## src/rtl/clock_route_control_in_if.sv

```systemverilog
// Handshake bundle between local control logic and the clock-route requester.
// master drives requests and the returned ack; slave is the requester block.
interface clock_route_control_in_if;
  logic req_enable;
  logic req_override;
  logic clear_error;
  logic async_enable0_ack;
  logic async_enable;
  logic async_override;
  logic route_enabled;
  logic busy;
  logic error;

  modport master (
    output req_enable, req_override, clear_error, async_enable0_ack,
    input  async_enable, async_override, route_enabled, busy, error
  );

  modport slave (
    input  req_enable, req_override, clear_error, async_enable0_ack,
    output async_enable, async_override, route_enabled, busy, error
  );
endinterface

```

## src/rtl/clock_route_control_in.sv

```systemverilog
// Requester side of the clock-route enable handshake: four-phase enable/disable
// with a synchronized ack. Macro CLOCK_ROUTE_CONTROL_IN_TIMEOUT_EN adds the timeout/FAULT path.
module clock_route_control_in #(
  parameter int SYNC_STAGES    = 2,
  parameter int TIMEOUT_W      = 10,
  parameter int TIMEOUT_CYCLES = 1000
) (
  input logic               clock,
  input logic               reset,
  clock_route_control_in_if.slave bus
);

  typedef enum logic [2:0] {
    ST_IDLE,
    ST_ENABLING,
    ST_ON,
    ST_DISABLING
`ifdef CLOCK_ROUTE_CONTROL_IN_TIMEOUT_EN
    , ST_FAULT
`endif
  } state_t;

  localparam logic [TIMEOUT_W-1:0] TIMER_LAST = TIMEOUT_W'(TIMEOUT_CYCLES - 1);

  state_t state_q, state_d;
  logic   override_q, override_d;
  logic   enable_q, route_q, busy_q, error_q;
  logic   sync_q [SYNC_STAGES];
  logic   ack_s;

  // Ack synchronizer chain; first stage is the only one touching the async input.
  always_ff @(posedge clock) begin
    if (reset) sync_q[0] <= 1'b0;
    else       sync_q[0] <= bus.async_enable0_ack;
  end

  for (genvar gi = 1; gi < SYNC_STAGES; gi++) begin : g_sync
    always_ff @(posedge clock) begin
      if (reset) sync_q[gi] <= 1'b0;
      else       sync_q[gi] <= sync_q[gi-1];
    end
  end

  assign ack_s = sync_q[SYNC_STAGES-1];

`ifdef CLOCK_ROUTE_CONTROL_IN_TIMEOUT_EN
  logic [TIMEOUT_W-1:0] timer_q, timer_d;
  logic                 timeout;

  assign timeout = (timer_q == TIMER_LAST);
`else
  logic unused_cfg;
  assign unused_cfg = ^{bus.clear_error, TIMER_LAST};
`endif

  always_comb begin
    state_d    = state_q;
    override_d = override_q;
    case (state_q)
      ST_IDLE: begin
        override_d = bus.req_override;
        if (bus.req_enable) state_d = ST_ENABLING;
      end
      ST_ENABLING: begin
        // Ack wins over a coinciding timeout; req_enable only matters here at exit.
        if (ack_s) state_d = bus.req_enable ? ST_ON : ST_DISABLING;
`ifdef CLOCK_ROUTE_CONTROL_IN_TIMEOUT_EN
        else if (timeout) state_d = ST_FAULT;
`endif
      end
      ST_ON: begin
        if (!bus.req_enable) state_d = ST_DISABLING;
      end
      ST_DISABLING: begin
        if (!ack_s) state_d = ST_IDLE;
`ifdef CLOCK_ROUTE_CONTROL_IN_TIMEOUT_EN
        else if (timeout) state_d = ST_FAULT;
`endif
      end
`ifdef CLOCK_ROUTE_CONTROL_IN_TIMEOUT_EN
      ST_FAULT: begin
        if (bus.clear_error && !ack_s) state_d = ST_IDLE;
      end
`endif
      default: state_d = ST_IDLE;
    endcase
  end

`ifdef CLOCK_ROUTE_CONTROL_IN_TIMEOUT_EN
  always_comb begin
    timer_d = timer_q;
    if (state_d != state_q) begin
      timer_d = '0;
    end else if ((state_q == ST_ENABLING || state_q == ST_DISABLING) && (timer_q != '1)) begin
      timer_d = timer_q + 1'b1;
    end
  end

  always_ff @(posedge clock) begin
    if (reset) timer_q <= '0;
    else       timer_q <= timer_d;
  end
`endif

  // Outputs are registered decodes of the next state, so they change on the same edge as the state.
  always_ff @(posedge clock) begin
    if (reset) begin
      state_q    <= ST_IDLE;
      override_q <= 1'b0;
      enable_q   <= 1'b0;
      route_q    <= 1'b0;
      busy_q     <= 1'b0;
      error_q    <= 1'b0;
    end else begin
      state_q    <= state_d;
      override_q <= override_d;
      enable_q   <= (state_d == ST_ENABLING) || (state_d == ST_ON);
      route_q    <= (state_d == ST_ON);
      busy_q     <= (state_d == ST_ENABLING) || (state_d == ST_DISABLING);
`ifdef CLOCK_ROUTE_CONTROL_IN_TIMEOUT_EN
      error_q    <= (state_d == ST_FAULT);
`else
      error_q    <= 1'b0;
`endif
    end
  end

  assign bus.async_enable   = enable_q;
  assign bus.async_override = override_q;
  assign bus.route_enabled  = route_q;
  assign bus.busy           = busy_q;
  assign bus.error          = error_q;

endmodule
```

## src/flat_wrapper.sv

```systemverilog
// flat-port wrapper written by rule: the top's interface ports become plain ports
module clock_route_control_in_flat 
#(
  parameter int SYNC_STAGES    = 2,
  parameter int TIMEOUT_W      = 10,
  parameter int TIMEOUT_CYCLES = 1000
)
  (clock, reset, bus_req_enable, bus_req_override, bus_clear_error, bus_async_enable0_ack, bus_async_enable, bus_async_override, bus_route_enabled, bus_busy, bus_error);
  clock_route_control_in_if bus_i ();
  input logic clock;
  input logic reset;
  input wire logic [$bits(bus_i.req_enable)-1:0] bus_req_enable;
  input wire logic [$bits(bus_i.req_override)-1:0] bus_req_override;
  input wire logic [$bits(bus_i.clear_error)-1:0] bus_clear_error;
  input wire logic [$bits(bus_i.async_enable0_ack)-1:0] bus_async_enable0_ack;
  output wire logic [$bits(bus_i.async_enable)-1:0] bus_async_enable;
  output wire logic [$bits(bus_i.async_override)-1:0] bus_async_override;
  output wire logic [$bits(bus_i.route_enabled)-1:0] bus_route_enabled;
  output wire logic [$bits(bus_i.busy)-1:0] bus_busy;
  output wire logic [$bits(bus_i.error)-1:0] bus_error;
  assign bus_i.req_enable = bus_req_enable;
  assign bus_i.req_override = bus_req_override;
  assign bus_i.clear_error = bus_clear_error;
  assign bus_i.async_enable0_ack = bus_async_enable0_ack;
  assign bus_async_enable = bus_i.async_enable;
  assign bus_async_override = bus_i.async_override;
  assign bus_route_enabled = bus_i.route_enabled;
  assign bus_busy = bus_i.busy;
  assign bus_error = bus_i.error;
  clock_route_control_in #(.SYNC_STAGES(SYNC_STAGES), .TIMEOUT_W(TIMEOUT_W), .TIMEOUT_CYCLES(TIMEOUT_CYCLES)) u_core (.clock(clock), .reset(reset), .bus(bus_i));
endmodule
```

## config.mk

```make
export PLATFORM = ihp-sg13g2
export DESIGN_NAME = clock_route_control_in_flat
export DESIGN_NICKNAME = d
export VERILOG_FILES = /design/src/rtl/clock_route_control_in_if.sv /design/src/rtl/clock_route_control_in.sv /design/src/flat_wrapper.sv
export SDC_FILE = /design/constraint.sdc
export NUM_CORES = 1
export LEC_CHECK = 0
export ABC_AREA = 0
export BUFFER_PORTS_ARGS = -buffer_cell sg13g2_buf_2
export CAP_MARGIN = 20
export CORE_AREA = 30 30 93 96
export DETAILED_ROUTE_END_ITERATION = 8
export DIE_AREA = 0 0 123 126
export PLACE_DENSITY_LB_ADDON = 0.1
export SLEW_MARGIN = 20
export SYNTH_ARGS = -nofsm -noshare
export SYNTH_HDL_FRONTEND = slang
export SYNTH_SLANG_ARGS = --single-unit
```

## constraint.sdc

```tcl
create_clock -name clock -period 1.9 [get_ports clock]
set_input_delay 0.19 -clock clock [delete_from_list [all_inputs] [get_ports clock]]
set_output_delay 0.19 -clock clock [all_outputs]
set_load 0.01 [all_outputs]
```

==> run_results.csv, run 1 <==
group,metric,value,unit
status,status,"finished clean",
sta,fin_worst_skew,0.00334,ns
sta,drv_fanout,0,
final_layout,fin_util,17.7,%
global_route,grt_overflow,0,
detailed_routing,drt-total-wl,1.02,mm
sta,min_period_over_period,43.1,%
power,clkPwrFrac,22.1,%
critical_path,worst_path_max_delay_cell,"dfrbpq_1",
floorplan,core_region_area,4010,um2
clock_network,cts_setup_buffers,0,
global_route,grt_use_total,1.11,%
clock_network,clk_path_buf_depth,2,
critical_path,worstPathCellList,"buf_1, buf_2",
final_layout,final_common_cell,"buf_2",
detailed_routing,first_pass_iters,2,
run,cap_violations,0,
sta,slew_headroom,93.2,%
detailed_routing,via_per_inst,4.31,
place,hpwl,847,um
sta,tightest_slew,0.170,ns
sta,fin_tns_setup,0,ns
critical_path,start_kind,"register",
critical_path,critical_path_arrival,0.63,ns
floorplan,io_pins,11,
floorplan,dieWidth,123,um
critical_path,crit_fanout,5,
synth,yosysSeqAreaShare,58.7,%
detailed_routing,ant_nets,0,
clock_network,cts_root_buf,"buf_2",
sta,layout_min_cycle_time,0.819,ns
global_route,grt_max_degree,9,
power,vdd_drop_max,0.00206,V
global_route,grt_pass1_wl,1.60,mm
final_layout,nFillCells,305,
critical_path,cp-end-kind,"output port",
synth,synth-seq-cells,7,
final_layout,drive_above_1_share,24.5,%
critical_path,slowest_delay,0.23,ns
clock_network,holdBufCountCts,0,
clock_network,cts-resized-gates,0,
critical_path,cp.required,1.71,ns
power,p_sw,0.0473,mW
floorplan,dieArea,15500,um2
floorplan,rows,17,
synth,ys_types,16,
synth,synthCells,32,
sta,setup_viol,0,
detailed_routing,drt_iter0_markers,17,
clock_network,cts_tree,"built",
clock_network,cts_sinks,7,
critical_path,critical_path_class,"register to output port",
detailed_routing,drc,0,
synth,syn_area,584,um2
synth,avgSynthCellArea,18.3,um2
clock_network,cts_buffers,3,
global_route,antenna_found_initial,0,
power,power_density,420,nW/um2
power,comb_power_share,7.3,%
floorplan,nWellTaps,0,
synth,yosysWarnings,1,
final_layout,nets,56,
power,swShare,15.9,%
detailed_routing,post_drt_wl_per_cell,20.8,um
sta,rsz0062_at_grt,"false",
global_route,grt_pass1_vias,225,
sta,hold_viol,0,
final_layout,n_antenna_cell,0,
floorplan,die_h,126,um
hold_path,min-delay-path-class,"primary input to register",
power,p_seq_share,70.6,%
final_layout,area_growth_syn_to_layout,21.4,%
power,internal_power,0.250,mW
place,place.gp.congestion,0.471,
power,leakage,205,nW
final_layout,mostFrequentLayoutCells,"buf_2, dfrbpq_1, tiehi",
clock_network,path_clk_slew,0.05,ns
detailed_routing,vias,211,
clock_network,clk_latency,0.15,ns
sta,clock.fmax,1.22,GHz
clock_network,htreeDepth,1,
floorplan,initial_utilization,14.6,%
sta,slew_violations,0,
place,numPortBuffers,8,
## synthesized netlist by cell type
master    number  area, um2
a21oi_1        3       27.2
and3_1         1       12.7
o21ai_1        4       36.3
nand2b_2       1       14.5
nor2_1         1       7.26
tielo          1       7.26
tiehi          1       7.26
nand2b_1       2       18.1
xor2_1         1       14.5
nand2_1        3       21.8
buf_1          1       7.26
a221oi_1       1       14.5
nor2b_1        2       18.1
inv_1          2       10.9
dfrbpq_1       7        343
buf_8          1       23.6
## worst paths after layout
check	endpoint	slack (ns)	from	cells past startpoint
max	bus_busy	1.08	u_core.state_q[0]	2
min	u_core.sync_q[0]	0.19	bus_async_enable0_ack	2
max reg2reg	u_core.state_q[0]	1.22	u_core.state_q[1]	3
min reg2reg	u_core.sync_q[1]	0.26	u_core.sync_q[0]	1
## routing by layer
metal	global-route usage, %	vias to the layer above	routed length [um]
Metal2	2.51	77	572
Metal3	1.98	0	444
Metal5	0	-	0
Metal4	0	0	0
Metal1	-	134	-
## final cells by class
cell class / count / area (um2) / share of cell area [%]
clock inverter: 1 / 5.44 / 0.767
clock buffer: 3 / 27.2 / 3.84
timing repair buffer: 9 / 79.8 / 11.3
multi-input combinational: 19 / 185 / 26.1
tie: 8 / 58.1 / 8.18
inverter: 2 / 10.9 / 1.53
sequential: 7 / 343 / 48.3
## power by group through the flow
stage | sequential, mW | clock (mW) | combinational (mW)
6_report | 0.210 | 0.0659 | 0.0218
5_1_grt | 0.210 | 0.0751 | 0.0254
4_1_cts | 0.210 | 0.0700 | 0.0223
3_5_place_dp | 0.213 | 0 | 0.0222
3_3_place_gp | 0.213 | 0 | 0.0223
2_1_floorplan | 0.214 | 0 | 0.0116
## sequential cells by signal, indices dropped and copies added, names as in the netlist
signal / flops
u_core.bus.async_enable: 1
u_core.bus.async_override: 1
u_core.bus.route_enabled: 1
u_core.state_q: 2
u_core.sync_q: 2
## stage by stage
step           power (mW)  instances  hold WS, ns  setup WS, ns  area, um2
6_report            0.298         49        0.186          1.08        709
3_5_place_dp        0.235         45        0.249          1.22        677
5_1_grt             0.311         49        0.170          1.02        709
2_1_floorplan       0.225         38        0.243          1.24        628
4_1_cts             0.302         49        0.177          1.06        709
3_3_place_gp        0.235         45        0.250          1.23        677
## kinds of logic after synthesis
family          after synthesis  share of synthesized area [%]
compound gates                8                           13.4
other cells                   2                           2.48
xor+xnor                      1                           2.48
buf+inv                       4                           7.14
simple gates                 10                           15.8
flops                         7                           58.7
## worst max-delay path: cells and delay by family (launching register included)
family / cells / cell delay [ns]
buffers and inverters: 2 / 0.25
DFF: 1 / 0.23
(Power assumes the default switching activity.)
==> inputs of run 2 (changes only) <==
clock period = 0.8 ns   (was 1.9 ns; I/O delays follow)
==> run_results.csv, run 2 (synthesis gave the netlist of run 1 again) <==
group,metric,value,unit
critical_path,critical_path_class,"register to register",
clock_network,cts_root_buf,"buf_2",
power,total_power,0.710,mW
detailed_routing,ant_nets,0,
final_layout,area_growth_syn_to_layout,21.4,%
final_layout,n_antenna_cell,0,
place,placed_area,677,um2
sta,clock.fmax,1.44,GHz
final_layout,top_regs,"u_core.state_q: 2 flops, u_core.sync_q: 2 flops",
critical_path,start_kind,"register",
clock_network,holdBufCountCts,0,
final_layout,nets,56,
place,hpwl,868,um
sta,drv_fanout,0,
status,status,"finished clean",
floorplan,nWellTaps,0,
hold_path,min-delay-path-class,"primary input to register",
floorplan,die_h,126,um
floorplan,initial_utilization,14.6,%
detailed_routing,wl_metal3,435,um
clock_network,cts_buffers,3,
critical_path,cp-end-kind,"register",
final_layout,drive_above_1_share,24.5,%
global_route,antenna_found_initial,0,
power,power_density,1000,nW/um2
floorplan,rows,17,
floorplan,io_pins,11,
place,pre_cts_ws,0.121,ns
clock_network,cts-resized-gates,0,
sta,fin_tns_setup,0,ns
power,vdd_drop_max,0.00323,V
place,numPortBuffers,8,
power,leakage,206,nW
sta,setup_ws,0.105,ns
global_route,grt_overflow,0,
floorplan,dieWidth,123,um
clock_network,htreeDepth,1,
global_route,grt_pass1_vias,243,
clock_network,cts_tree,"built",
global_route,grt_use_total,1.13,%
final_layout,nFillCells,301,
clock_network,cts_sinks,7,
final_layout,mostFrequentLayoutCells,"buf_2, dfrbpq_1, tiehi",
critical_path,crit_fanout,8,
sta,min_period_over_period,86.9,%
detailed_routing,post_drt_wl_per_cell,21.3,um
clock_network,cts_setup_buffers,0,
detailed_routing,drt-total-wl,1.04,mm
floorplan,core_region_area,4010,um2
critical_path,cp.required,0.83,ns
floorplan,dieArea,15500,um2
place,place.gp.congestion,0.471,
final_layout,design_area,709,um2
clock_network,clk_path_buf_depth,2,
sta,hold_viol,0,
global_route,grt_pass1_wl,1.71,mm
sta,tightest_slew,0.176,ns
sta,rsz0062_at_grt,"false",
clock_network,path_clk_slew,0.05,ns
final_layout,final_common_cell,"buf_2",
detailed_routing,wl_metal4,0,um
final_layout,fin_util,17.7,%
sta,slew_violations,0,
clock_network,clk_latency,0.15,ns
sta,slew_headroom,93.0,%
detailed_routing,drc,0,
detailed_routing,drt-metal2-wl,607,um
run,cap_violations,0,
global_route,grt_max_degree,9,
sta,fin_worst_skew,0.00244,ns
sta,layout_min_cycle_time,0.695,ns
critical_path,critical_path_arrival,0.72,ns
detailed_routing,vias,226,
sta,setup_viol,0,
detailed_routing,first_pass_iters,3,
detailed_routing,via_per_inst,4.61,
detailed_routing,drt_iter0_markers,29,
==> run 2: cell counts in the layout (fill, tap and decap cells not counted) <==
Identical to the previous run, type by type.
==> run 2: worst max-delay path: stages (launching register included) <==
cell	delay, ns
dfrbpq_1	0.29
xor2_1	0.15
o21ai_1	0.07
a21oi_1	0.06
==> run 2: cell type report <==
class	instances	area (um2)	area share (%)
clock buffer	3	27.2	3.84
clock inverter	1	5.44	0.767
inverter	2	10.9	1.53
multi-input combinational	19	185	26.1
sequential	7	343	48.3
tie	8	58.1	8.18
timing repair buffer	9	79.8	11.3
==> run 2: layer usage <==
layer   up-vias  share of wire [%]  track usage [%]
Metal4        0                  0                0
Metal5        -                  0                0
Metal2       92                 58             2.63
Metal3        0                 42             1.98
Metal1      134                  -                -
==> run 2: per-stage QoR <==
| stage | std cells | hold slack [ns] |
|---|---|---|
| floorplan | 38 | 0.133 |
| CTS | 49 | 0.0664 |
| global placement | 45 | 0.238 |
| detailed placement | 45 | 0.236 |
| finish | 49 | 0.0753 |
| global route | 49 | 0.0537 |
==> run 2: path summary, 6_finish.rpt <==
kind / from / end / slack (ns) / depth (start not counted)
setup / recovery: u_core.state_q[1] / u_core.state_q[0] / 0.10 / 3
hold reg to reg: u_core.sync_q[0] / u_core.sync_q[1] / 0.26 / 1
hold / removal: bus_async_enable0_ack / u_core.sync_q[0] / 0.08 / 2
setup reg to reg: u_core.state_q[1] / u_core.state_q[0] / 0.10 / 3
==> run 2: where the power goes <==
group / total (mW) / switching (mW) / internal [mW]
Combinational: 0.0518 / 0.0262 / 0.0256
Clock: 0.159 / 0.0814 / 0.0778
Sequential: 0.499 / 0.00757 / 0.491
==> inputs of run 3 (changes only) <==
clock period = 0.9 ns   (was 0.8 ns; I/O delays follow)
==> run_results.csv, run 3 (synthesis gave the netlist of run 1 again) <==
group,metric,value,unit
floorplan,dieArea,15500,um2
final_layout,area_growth_syn_to_layout,21.4,%
detailed_routing,first_pass_iters,2,
power,p_sw,0.103,mW
power,internal_power,0.528,mW
clock_network,cts_buffers,3,
final_layout,mostFrequentLayoutCells,"buf_2, dfrbpq_1, tiehi",
global_route,grt_use_total,1.14,%
detailed_routing,post_drt_wl_per_cell,21.5,um
clock_network,cts-resized-gates,0,
place,numPortBuffers,8,
detailed_routing,via_per_inst,4.35,
power,swShare,16.3,%
power,comb_power_share,7.3,%
final_layout,final_common_cell,"buf_2",
power,leakage,205,nW
detailed_routing,ant_nets,0,
power,total_power,0.632,mW
critical_path,reg2reg_from,"u_core.state_q[1]",
floorplan,rows,17,
global_route,grt_max_degree,9,
hold_path,min-delay-path-class,"primary input to register",
global_route,grt_pass1_vias,249,
sta,rsz0062_at_grt,"false",
sta,layout_min_cycle_time,0.709,ns
final_layout,fin_util,17.7,%
final_layout,n_antenna_cell,0,
detailed_routing,drt-total-wl,1.05,mm
critical_path,critical_path_arrival,0.62,ns
critical_path,cp-end-kind,"output port",
status,status,"finished clean",
place,placed_area,677,um2
sta,fin_tns_setup,0,ns
sta,slew_violations,0,
sta,clock.fmax,1.41,GHz
power,p_seq_share,70.2,%
clock_network,cts_sinks,7,
floorplan,dieWidth,123,um
place,place.gp.congestion,0.471,
clock_network,htreeDepth,1,
sta,hold_viol,0,
sta,holdWs,0.0837,ns
detailed_routing,vias,213,
power,vdd_drop_max,0.00205,V
global_route,antenna_found_initial,0,
sta,tightest_slew,0.169,ns
clock_network,clk_latency,0.15,ns
run,cap_violations,0,
final_layout,design_area,709,um2
global_route,grt_overflow,0,
clock_network,cts_setup_buffers,0,
floorplan,core_region_area,4010,um2
critical_path,critical_path_class,"register to output port",
clock_network,cts_tree,"built",
hold_path,min-delay-start,"bus_async_enable0_ack",
detailed_routing,drt_iter0_markers,21,
sta,setup_viol,0,
sta,fin_worst_skew,0.00420,ns
detailed_routing,drc,0,
floorplan,die_h,126,um
sta,drv_fanout,0,
final_layout,nets,56,
clock_network,cts_root_buf,"buf_2",
floorplan,initial_utilization,14.6,%
critical_path,crit_fanout,5,
sta,slew_headroom,93.3,%
critical_path,start_kind,"register",
global_route,grt_pass1_wl,1.68,mm
floorplan,io_pins,11,
critical_path,crit_start,"u_core.state_q[0]",
clock_network,clk_path_buf_depth,2,
power,power_density,890,nW/um2
sta,min_period_over_period,78.8,%
final_layout,drive_above_1_share,24.5,%
clock_network,path_clk_slew,0.05,ns
final_layout,top_regs,"u_core.state_q: 2 flops, u_core.sync_q: 2 flops",
clock_network,holdBufCountCts,0,
critical_path,cp.required,0.81,ns
floorplan,nWellTaps,0,
power,clkPwrFrac,22.5,%
## run 3: final cells by class
| cell class | count | area, um2 |
|---|---|---|
| sequential | 7 | 343 |
| inverter | 2 | 10.9 |
| tie | 8 | 58.1 |
| clock buffer | 3 | 27.2 |
| clock inverter | 1 | 5.44 |
| multi-input combinational | 19 | 185 |
| timing repair buffer | 9 | 79.8 |
| fill | 304 | 3300 |
## run 3: critical path: stages (launching register included)
cell and delay (ns):
dfrbpq_1 0.23, buf_1 0.14, buf_2 0.11
## run 3: layer usage
layer	up-vias	global-route usage [%]	wire length, um	share of wire [%]
Metal1	134	-	-	-
Metal5	-	0	0	0
Metal3	2	1.94	427	41
Metal2	77	2.72	619	59
Metal4	0	0	8	0.76
## run 3: path summary, 6_finish.rpt
path                            end  slack, ns  cells past startpoint
hold reg to reg    u_core.sync_q[1]       0.26                      1
hold / removal     u_core.sync_q[0]       0.08                      2
setup / recovery           bus_busy       0.19                      2
setup reg to reg  u_core.state_q[0]       0.21                      3
## run 3: through the flow
step	worst slack, ns	std cells
after floorplan	0.237	38
after global placement	0.222	45
after detailed placement	0.221	45
after CTS	0.163	49
after global routing	0.112	49
final	0.191	49
## run 3: power by group through the flow
stage	Combinational [mW]	Clock, mW	Sequential, mW
floorplan	0.0244	0	0.451
global placement	0.0472	0	0.449
detailed placement	0.0471	0	0.449
CTS	0.0473	0.152	0.443
global route	0.0538	0.168	0.444
finish	0.0460	0.142	0.443
